--- src/rtl/clk_sel_ctrl.sv ---
// -----------------------------------------------------------------------------
// clk_sel_ctrl
//   Sequencer for the 2-bit select of a glitch-free 4:1 clock mux tree. It
//   runs on the always-on reference clock, which is mux source 0.
//   A request is accepted over a valid/ready handshake. The sequencer waits
//   for the target source to report lock, then drives the new select. It
//   accepts no further requests until the mux tree has settled.
//
//   Optional feature: define CLK_SEL_FAILSAFE_EN to enable failsafe fallback.
//   If the active non-reference source loses lock while IDLE or SETTLE, the
//   select falls back to source 0 and a settle period starts. This settle
//   produces no done_o.
//
// Ports
//   clk_i        in   always-on reference clock (mux source 0)
//   arst_i       in   asynchronous reset, active-high
//   req_valid_i  in   switch request valid
//   req_sel_i    in   [1:0] requested source index
//   req_ready_o  out  high only in IDLE (and no failsafe trip this cycle)
//   lock_i       in   [3:0] per-source lock, asynchronous; bit 0 ignored
//   sel_o        out  [1:0] registered select to the mux tree
//   busy_o       out  high in any state other than IDLE
//   done_o       out  1-cycle pulse: request completed
//   err_o        out  1-cycle pulse: lock timeout, request dropped
//   fail_o       out  1-cycle pulse: failsafe fallback taken
// -----------------------------------------------------------------------------
module clk_sel_ctrl #(
    parameter int SETTLE_CYCLES = 16,
    parameter int LOCK_TIMEOUT  = 255,
    parameter int RESET_SEL     = 0
) (
    input  logic       clk_i,
    input  logic       arst_i,
    input  logic       req_valid_i,
    input  logic [1:0] req_sel_i,
    output logic       req_ready_o,
    input  logic [3:0] lock_i,
    output logic [1:0] sel_o,
    output logic       busy_o,
    output logic       done_o,
    output logic       err_o,
    output logic       fail_o
);

    // One counter is shared between the timeout and settle phases; they are
    // never active together. It only needs to reach (max - 1).
    localparam int CNT_MAX = (SETTLE_CYCLES > LOCK_TIMEOUT) ? SETTLE_CYCLES : LOCK_TIMEOUT;
    localparam int CNT_W   = (CNT_MAX > 1) ? $clog2(CNT_MAX) : 1;
    localparam logic [CNT_W-1:0] SETTLE_LAST = CNT_W'(SETTLE_CYCLES - 1);
    localparam logic [CNT_W-1:0] TO_LAST     = CNT_W'(LOCK_TIMEOUT - 1);
    localparam logic [1:0]       SEL_RST     = 2'(RESET_SEL);

    typedef enum logic [1:0] {
        IDLE      = 2'd0,
        WAIT_LOCK = 2'd1,
        SWITCH    = 2'd2,
        SETTLE    = 2'd3
    } state_t;

    state_t           state_reg, state_next;
    logic [CNT_W-1:0] cnt_reg, cnt_next;
    logic [1:0]       sel_reg, sel_next;
    logic [1:0]       tgt_reg, tgt_next;
    logic             done_reg, done_next;
    logic             err_reg, err_next;
    logic             fail_reg, fail_next;
    logic             fs_settle_reg, fs_settle_next;   // current settle came from failsafe
    logic [3:0]       lock_s;
    logic             fs_trip;
    logic             transfer;
    logic             unused_lock0;

    // The reference source is always running, so its lock input is not used.
    assign unused_lock0 = lock_i[0];
    assign lock_s[0]    = 1'b1;

    // Two-flop synchronizers for the lock inputs of sources 1..3.
    genvar gi;
    generate
        for (gi = 1; gi < 4; gi++) begin : g_sync
            logic s1_reg, s2_reg;
            always_ff @(posedge clk_i or posedge arst_i) begin
                if (arst_i) begin
                    s1_reg <= 1'b0;
                    s2_reg <= 1'b0;
                end else begin
                    s1_reg <= lock_i[gi];
                    s2_reg <= s1_reg;
                end
            end
            assign lock_s[gi] = s2_reg;
        end
    endgenerate

`ifdef CLK_SEL_FAILSAFE_EN
    // Lost lock on the active non-reference source. Gate with reset so the
    // handshake reads ready while reset is held.
    assign fs_trip = ~arst_i & ((state_reg == IDLE) || (state_reg == SETTLE)) &
                     (sel_reg != 2'd0) & ~lock_s[sel_reg];
`else
    assign fs_trip = 1'b0;
`endif

    assign req_ready_o = (state_reg == IDLE) & ~fs_trip;
    assign transfer    = req_valid_i & req_ready_o;
    assign busy_o      = (state_reg != IDLE);
    assign sel_o       = sel_reg;
    assign done_o      = done_reg;
    assign err_o       = err_reg;
    assign fail_o      = fail_reg;

    always_ff @(posedge clk_i or posedge arst_i) begin
        if (arst_i) begin
            state_reg     <= IDLE;
            cnt_reg       <= '0;
            sel_reg       <= SEL_RST;
            tgt_reg       <= SEL_RST;
            done_reg      <= 1'b0;
            err_reg       <= 1'b0;
            fail_reg      <= 1'b0;
            fs_settle_reg <= 1'b0;
        end else begin
            state_reg     <= state_next;
            cnt_reg       <= cnt_next;
            sel_reg       <= sel_next;
            tgt_reg       <= tgt_next;
            done_reg      <= done_next;
            err_reg       <= err_next;
            fail_reg      <= fail_next;
            fs_settle_reg <= fs_settle_next;
        end
    end

    always_comb begin
        state_next     = state_reg;
        cnt_next       = cnt_reg;
        sel_next       = sel_reg;
        tgt_next       = tgt_reg;
        done_next      = 1'b0;
        err_next       = 1'b0;
        fail_next      = 1'b0;
        fs_settle_next = fs_settle_reg;

        case (state_reg)
            IDLE: begin
                if (fs_trip) begin
                    sel_next       = 2'd0;
                    fail_next      = 1'b1;
                    cnt_next       = '0;
                    fs_settle_next = 1'b1;
                    state_next     = SETTLE;
                end else if (transfer) begin
                    tgt_next = req_sel_i;
                    if (req_sel_i == sel_reg) begin
                        // Already on the requested source: complete at once.
                        done_next = 1'b1;
                    end else begin
                        cnt_next   = '0;
                        state_next = WAIT_LOCK;
                    end
                end
            end
            WAIT_LOCK: begin
                if (lock_s[tgt_reg]) begin
                    state_next = SWITCH;
                end else if (cnt_reg == TO_LAST) begin
                    err_next   = 1'b1;
                    state_next = IDLE;
                end else if (cnt_reg != '1) begin
                    cnt_next = cnt_reg + 1'b1;
                end
            end
            SWITCH: begin
                sel_next       = tgt_reg;
                cnt_next       = '0;
                fs_settle_next = 1'b0;
                state_next     = SETTLE;
            end
            SETTLE: begin
                if (fs_trip) begin
                    sel_next       = 2'd0;
                    fail_next      = 1'b1;
                    cnt_next       = '0;
                    fs_settle_next = 1'b1;
                end else if (cnt_reg == SETTLE_LAST) begin
                    done_next      = ~fs_settle_reg;
                    fs_settle_next = 1'b0;
                    state_next     = IDLE;
                end else if (cnt_reg != '1) begin
                    cnt_next = cnt_reg + 1'b1;
                end
            end
            default: state_next = IDLE;
        endcase
    end

endmodule

--- config.mk ---
export PLATFORM = asap7
export DESIGN_NAME = clk_sel_ctrl
export DESIGN_NICKNAME = d
export VERILOG_FILES = /design/src/rtl/clk_sel_ctrl.sv
export SDC_FILE = /design/constraint.sdc
export NUM_CORES = 1
export LEC_CHECK = 0
export ABC_CLOCK_PERIOD_IN_PS = 220
export BUFFER_PORTS_ARGS = -buffer_cell BUFx3_ASAP7_75t_R
export CORE_AREA = 1.5 1.5 10.6 8.1
export CORNER = BC
export CTS_BUF_LIST = BUFx8_ASAP7_75t_R BUFx16f_ASAP7_75t_R
export DETAILED_ROUTE_END_ITERATION = 8
export DIE_AREA = 0 0 12.1 9.6
export MAX_ROUTING_LAYER = M5
export PLACE_DENSITY = 0.56
export SYNTH_ARGS = -nofsm -noshare
export SYNTH_HDL_FRONTEND = slang
export SYNTH_SLANG_ARGS = --single-unit
--- constraint.sdc ---
# times in ps, capacitances in fF
create_clock -name clk_i -period 220 [get_ports clk_i]
set_input_delay 22 -clock clk_i [delete_from_list [all_inputs] [get_ports clk_i]]
set_output_delay 22 -clock clk_i [all_outputs]
set_load 5 [all_outputs]
==> flow_metrics.py, run 1 <==
metrics = {
    "run_status": {
        "status": "finished, violations left",
        "violations": "negative setup slack",
    },
    "floorplanning": {
        "initial_core_util_pct": 28.32,
        "core_area_um2": 58.79,
        "num_rows": 24,
        "die-area_um2": 116.2,
        "die_h_um": 9.600,
        "die_w_um": 12.10,
        "ios": 16,
    },
    "sta": {
        "finalClockSkew_ps": 1.815,
        "finalSetupViolations": 6,
        "slew_violations": 0,
        "max_slew.worst_pin.slew_ps": 135.2,
        "rsz0062_at_grt": "yes",
        "hold_viol": 0,
        "min_period_ps": 225.1,
        "relSlewSlack_pct": 57.77,
        "finalCritPeriodShare_pct": 102.3,
        "setup_ws_ps": -5.134,
        "final.setup.tns_ps": -12.35,
        "fmax_mhz": 4442,
    },
    "clock_tree": {
        "cts_buffers": 3,
        "clock_latency_ps": 35,
        "clock_path_buffers": 2,
        "clock-sinks": 22,
        "cts_tree": "built",
        "htree_levels": 1,
        "clk_pin_slew_ps": 13,
        "root_buffer": "BUFx8",
    },
    "synthesis": {
        "syn_area_per_cell_um2": 0.1473,
        "ys_seq_area_share_pct": 50.09,
        "yosys.area.top_type_share_pct": 50.09,
        "yosys.area.top_type": "DFFASRHQNx1",
        "yosysUniqueCellTypes": 32,
        "synthesis.area_um2": 16.65,
        "yosys_register_bits": 22,
        "synth_area_leaders": "DFFASRHQNx1 50%, AO21x1 5.3%, INVx1 5.3%, NAND2x1 3.2%, OA21x2 3.1%",
        "yosys_warnings": 1,
        "synthCells": 113,
    },
    "final_layout": {
        "diodes": 0,
        "final_cells": 217,
        "syn_to_final_growth_pct": 34.50,
        "largest_reg_flops": 8,
        "final_nets": 179,
        "final_common_cell": "BUFx3",
        "mostFrequentLayoutCells": "27 x BUFx3, 22 x DFFASRHQNx1, 22 x TIEHIx1",
        "postLayoutCoreUtil_pct": 38.10,
        "layout-drive-gt1-share_pct": 37.28,
    },
    "route": {
        "via_count": 1197,
        "drt_first_pass_iters": 3,
        "routedWlPerCell_um": 1.387,
        "drtAntennaViolNets": 0,
        "drc_errors": 0,
        "avgViaCountPerCell": 5.516,
        "drt_iter0_drc": 29,
        "drt_wl_total_um": 301,
    },
    "pwr": {
        "vdd_drop_max_mv": 5.720,
        "total_power_mw": 0.6947,
        "power_density_nw_per_um2": 31020,
        "p_clk_share_pct": 16.7,
        "power.switching_mw": 0.2570,
        "seq_power_share_pct": 33.1,
        "power_frac_comb_pct": 50.1,
        "netSwitchingFraction_pct": 36.99,
        "leakage_nw": 12.00,
        "p_int_mw": 0.4377,
    },
    "hold_path": {
        "min-delay-start": "req_sel_i[1]",
        "hold_class": "input pin to register",
    },
    "worst_setup_path": {
        "slowest_stage": "DFFASRHQNx1",
        "crit_path_max_incr_delay_ps": 44,
        "worst_setup_path_start_kind": "register",
        "r2r-start": "cnt_reg[1]",
        "cp.arrival_ps": 247,
        "path_class": "register to register",
        "worstSetupStartpoint": "cnt_reg[1]",
        "cp_num_buf_inv": 1,
        "crit_family": "simple AND/OR/NAND/NOR gates",
        "end_kind": "register",
        "required_ps": 242,
        "cp_max_fo": 6,
        "worstPathCellList": "OR4x2 > OR5x1 > OR3x1 > OA211x2 > BUFx6f > AO21x1 > OAI21x1",
    },
    "run": {
        "cap_violations": 0,
    },
    "global_route": {
        "grt_max_degree": 23,
        "grt-ovfl-total": 0,
        "grt_pass1_wl_um": 500,
        "grtUsageTotal_pct": 4.315,
        "grt_pass1_vias": 1148,
    },
    "placement": {
        "port_buffers": 13,
        "gp_congestion": 0.5845,
        "hpwl_um": 233.1,
        "placed_cells": 205,
    },
}
[logic make-up after synthesis]
family | share of synthesized area [%]
AO/OA/AOI/OAI | 17.43
XOR/XNOR | 1.926
buffers and inverters | 8.406
flip-flops | 50.09
other | 0.5254
AND/OR/NAND/NOR | 21.63
[area by class of cell]
cell class                 count  area (um2)
fill                         296       36.39
sequential                    22       8.340
multi-input combinational     64       7.057
timing repair buffer          35       3.062
tap                           48       1.400
tie                           23       1.006
inverter                      21      0.9331
clock buffer                   3      0.5249
clock inverter                 1     0.07290
[layer usage]
metal | wire length, um | vias to the layer above | part of all wire (%) | track usage [%]
M1 | - | 472 | - | -
M2 | 120 | 669 | 40 | 7.366
M3 | 143 | 41 | 48 | 6.103
M4 | 16 | 15 | 5.3 | 0.5763
M5 | 20 | 0 | 6.6 | 2.289
M6 | 0 | 0 | 0 | -
M7 | 0 | - | 0 | -
[power by group through the flow]
stage	logic, mW	clock network, mW	registers [mW]
after detailed placement	0.344	0	0.234
after floorplan	0.258	0	0.245
final	0.348	0.116	0.230
after global routing	0.362	0.124	0.234
after CTS	0.348	0.119	0.231
after global placement	0.341	0	0.233
[Yosys cell counts]
library cell and count:
DFFASRHQNx1 22, INVx1 20, AO21x1 10, NAND2x1 6, AND3x1 5, NOR2x1 5
OA21x2 5, OR3x1 3, OR4x2 3, AND2x2 2, AND4x1 2, AND4x2 2
AND5x1 2, AO221x2 2, AOI22x1 2, BUFx2 2, OAI21x1 2, OAI22x1 2
OR3x4 2, XOR2x2 2, AND2x6 1, AO221x1 1, AOI21x1 1, BUFx6f 1
BUFx8 1, INVx2 1, OA211x2 1, OR2x2 1, OR4x1 1, OR5x1 1
TIEHIx1 1, TIELOx1 1
[repair_timing]
action,4_1_cts,5_1_grt
pin swaps,2,1
hold endpoints to repair,3,0
setup buffers,1,1
resized for setup,0,1
hold buffers,6,0
setup endpoints to repair,7,7
[metrics by stage]
step	setup slack, ps	instance area, um2	hold WS [ps]
5_1_grt	-9.367	22.39	1.169
3_5_place_dp	-7.417	21.16	22.32
2_1_floorplan	-16.74	17.80	12.03
6_report	-5.134	22.39	1.954
4_1_cts	-3.351	22.28	1.239
3_3_place_gp	-6.005	21.16	22.31
[final timing paths]
check,end,slack [ps],cells past startpoint
min in group asynchronous,g_sync[2].s1_reg,17,2
max in group asynchronous,cnt_reg[2],180,2
max reg2reg,cnt_reg[6],-5,7
min,tgt_reg[1],2,2
min reg2reg,g_sync[3].s2_reg,32,1
max,cnt_reg[6],-5,7
Power figures use the tool's default switching activity.
==> run 2, diff against run 1 <==
--- a/config.mk
+++ b/config.mk
@@ -7,13 +7,13 @@
 export LEC_CHECK = 0
 export ABC_CLOCK_PERIOD_IN_PS = 220
 export BUFFER_PORTS_ARGS = -buffer_cell BUFx3_ASAP7_75t_R
-export CORE_AREA = 1.5 1.5 10.6 8.1
+export CORE_AREA = 1.5 1.5 8.9 6.9
 export CORNER = BC
 export CTS_BUF_LIST = BUFx8_ASAP7_75t_R BUFx16f_ASAP7_75t_R
 export DETAILED_ROUTE_END_ITERATION = 8
-export DIE_AREA = 0 0 12.1 9.6
+export DIE_AREA = 0 0 10.4 8.4
 export MAX_ROUTING_LAYER = M5
-export PLACE_DENSITY = 0.56
+export PLACE_DENSITY = 0.74
 export SYNTH_ARGS = -nofsm -noshare
 export SYNTH_HDL_FRONTEND = slang
 export SYNTH_SLANG_ARGS = --single-unit
==> flow_metrics.py, run 2 (synthesis gave the netlist of run 1 again) <==
metrics = {
    "run_status": {
        "status": "finished, violations left",
        "violations": "negative setup slack",
    },
    "placement": {
        "gp_congestion": 0.5095,
        "placed_cells": 199,
        "place_ws_ps": -5.365,
        "hpwl_um": 233.4,
        "place_area_um2": 21.16,
        "port_buffers": 13,
    },
    "route": {
        "avgViaCountPerCell": 5.767,
        "drt_wl_total_um": 287,
        "drt_iter0_drc": 17,
        "via_count": 1211,
        "drt_first_pass_iters": 2,
        "drtAntennaViolNets": 0,
        "drc_errors": 0,
        "routedWlPerCell_um": 1.367,
    },
    "sta": {
        "max_slew.worst_pin.slew_ps": 133.4,
        "setup_ws_ps": -3.581,
        "hold_viol": 0,
        "slew_violations": 0,
        "fmax_mhz": 4473,
        "relSlewSlack_pct": 58.33,
        "finalCritPeriodShare_pct": 101.6,
        "finalClockSkew_ps": 1.695,
        "finalSetupViolations": 3,
        "final.setup.tns_ps": -4.518,
        "min_period_ps": 223.6,
        "rsz0062_at_grt": "yes",
    },
    "run": {
        "cap_violations": 0,
    },
    "floorplanning": {
        "die_w_um": 10.40,
        "initial_core_util_pct": 44.19,
        "num_rows": 19,
        "ios": 16,
        "die-area_um2": 87.36,
        "die_h_um": 8.400,
        "core_area_um2": 37.67,
    },
    "final_layout": {
        "mostFrequentLayoutCells": "31 x BUFx3, 22 x DFFASRHQNx1, 22 x TIEHIx1",
        "diodes": 0,
        "post-route-cell-area_um2": 22.42,
        "final_cells": 210,
        "layout-drive-gt1-share_pct": 38.95,
        "largest_reg_flops": 8,
        "syn_to_final_growth_pct": 34.68,
        "postLayoutCoreUtil_pct": 59.52,
        "final_common_cell": "BUFx3",
        "final_nets": 183,
    },
    "global_route": {
        "grt-ovfl-total": 0,
        "grt_pass1_vias": 1159,
        "grt_pass1_wl_um": 492,
        "grt_max_degree": 23,
        "grtUsageTotal_pct": 5.560,
    },
    "hold_path": {
        "worstHoldPathCells": 2,
        "hold_class": "input pin to register",
    },
    "clock_tree": {
        "cts_tree": "built",
        "clk_pin_slew_ps": 12,
        "clock_latency_ps": 34,
        "htree_levels": 1,
        "clock_path_buffers": 2,
        "clock-sinks": 22,
        "cts_buffers": 3,
        "root_buffer": "BUFx8",
    },
    "pwr": {
        "vdd_drop_max_mv": 7.480,
        "power_density_nw_per_um2": 30900,
        "leakage_nw": 12.66,
    },
    "worst_setup_path": {
        "required_ps": 251,
        "reg2regPathDepth": 7,
        "worst_setup_path_start_kind": "register",
        "cp_max_fo": 4,
        "path_class": "register to register",
        "end_kind": "register",
        "cp.arrival_ps": 254,
    },
}
run 2: changes by cell type in the layout (fill, tap and decap cells not counted):
| cell | change |
|---|---|
| BUFx3 | +4 |
| BUFx4f | -1 |
| BUFx6f | +1 |
| INVx3 | -1 |
| OR4x1 | -1 |
| OR4x2 | +1 |
run 2: worst max-delay path: stages, from the launching register on:
cell,delay (ps)
DFFASRHQNx1,44
OR4x2,35
OR5x1,30
OR3x1,21
OA211x2,34
BUFx6f,17
AND5x2,14
AO221x2,24
run 2: path summary, 6_finish.rpt:
kind	slack (ps)	endpoint	startpoint
worst max register to register	-4	cnt_reg[3]	cnt_reg[2]
worst min register to register	31	g_sync[2].s2_reg	g_sync[2].s1_reg
worst max-delay path	-4	cnt_reg[3]	cnt_reg[2]
worst min-delay path	3	tgt_reg[1]	req_sel_i[1]
max in group asynchronous	180	tgt_reg[1]	arst_i
min in group asynchronous	18	cnt_reg[6]	arst_i
run 2: layer usage:
metal | wire length [um] | share of wire, % | GRT usage (%) | vias up
M7 | 0 | 0 | - | -
M6 | 0 | 0 | - | 0
M5 | 13 | 4.5 | 1.734 | 0
M4 | 24 | 8.4 | 1.089 | 8
M3 | 144 | 50 | 8.894 | 70
M2 | 105 | 37 | 9.035 | 654
M1 | - | - | - | 479
run 2: where the power goes:
group,internal (mW),switching (mW)
Combinational,0.185,0.173
Sequential,0.196,0.0335
Clock,0.0620,0.0435
Total,0.442,0.250
run 2: timing repair:
action	in CTS	in global routing
setup endpoints to repair	6	6
setup buffers	2	0
gates resized for setup	2	1
pin swaps	3	2
hold endpoints to repair	3	0
hold buffers	6	0
run 2: metrics by stage:
step	power, mW	hold WS (ps)
2_1_floorplan	0.5031	12.03
3_3_place_gp	0.5726	22.28
3_5_place_dp	0.5806	22.25
4_1_cts	0.6928	3.112
5_1_grt	0.7142	2.965
6_report	0.6928	3.339
run 2: area by class of cell:
type	count	area (um2)
Fill cell	199	15.25
Sequential cell	22	8.340
Multi-Input combinational cell	64	7.071
Timing Repair Buffer	39	3.441
Tap cell	38	1.108
Tie cell	23	1.006
Inverter	21	0.9331
Clock buffer	3	0.5249
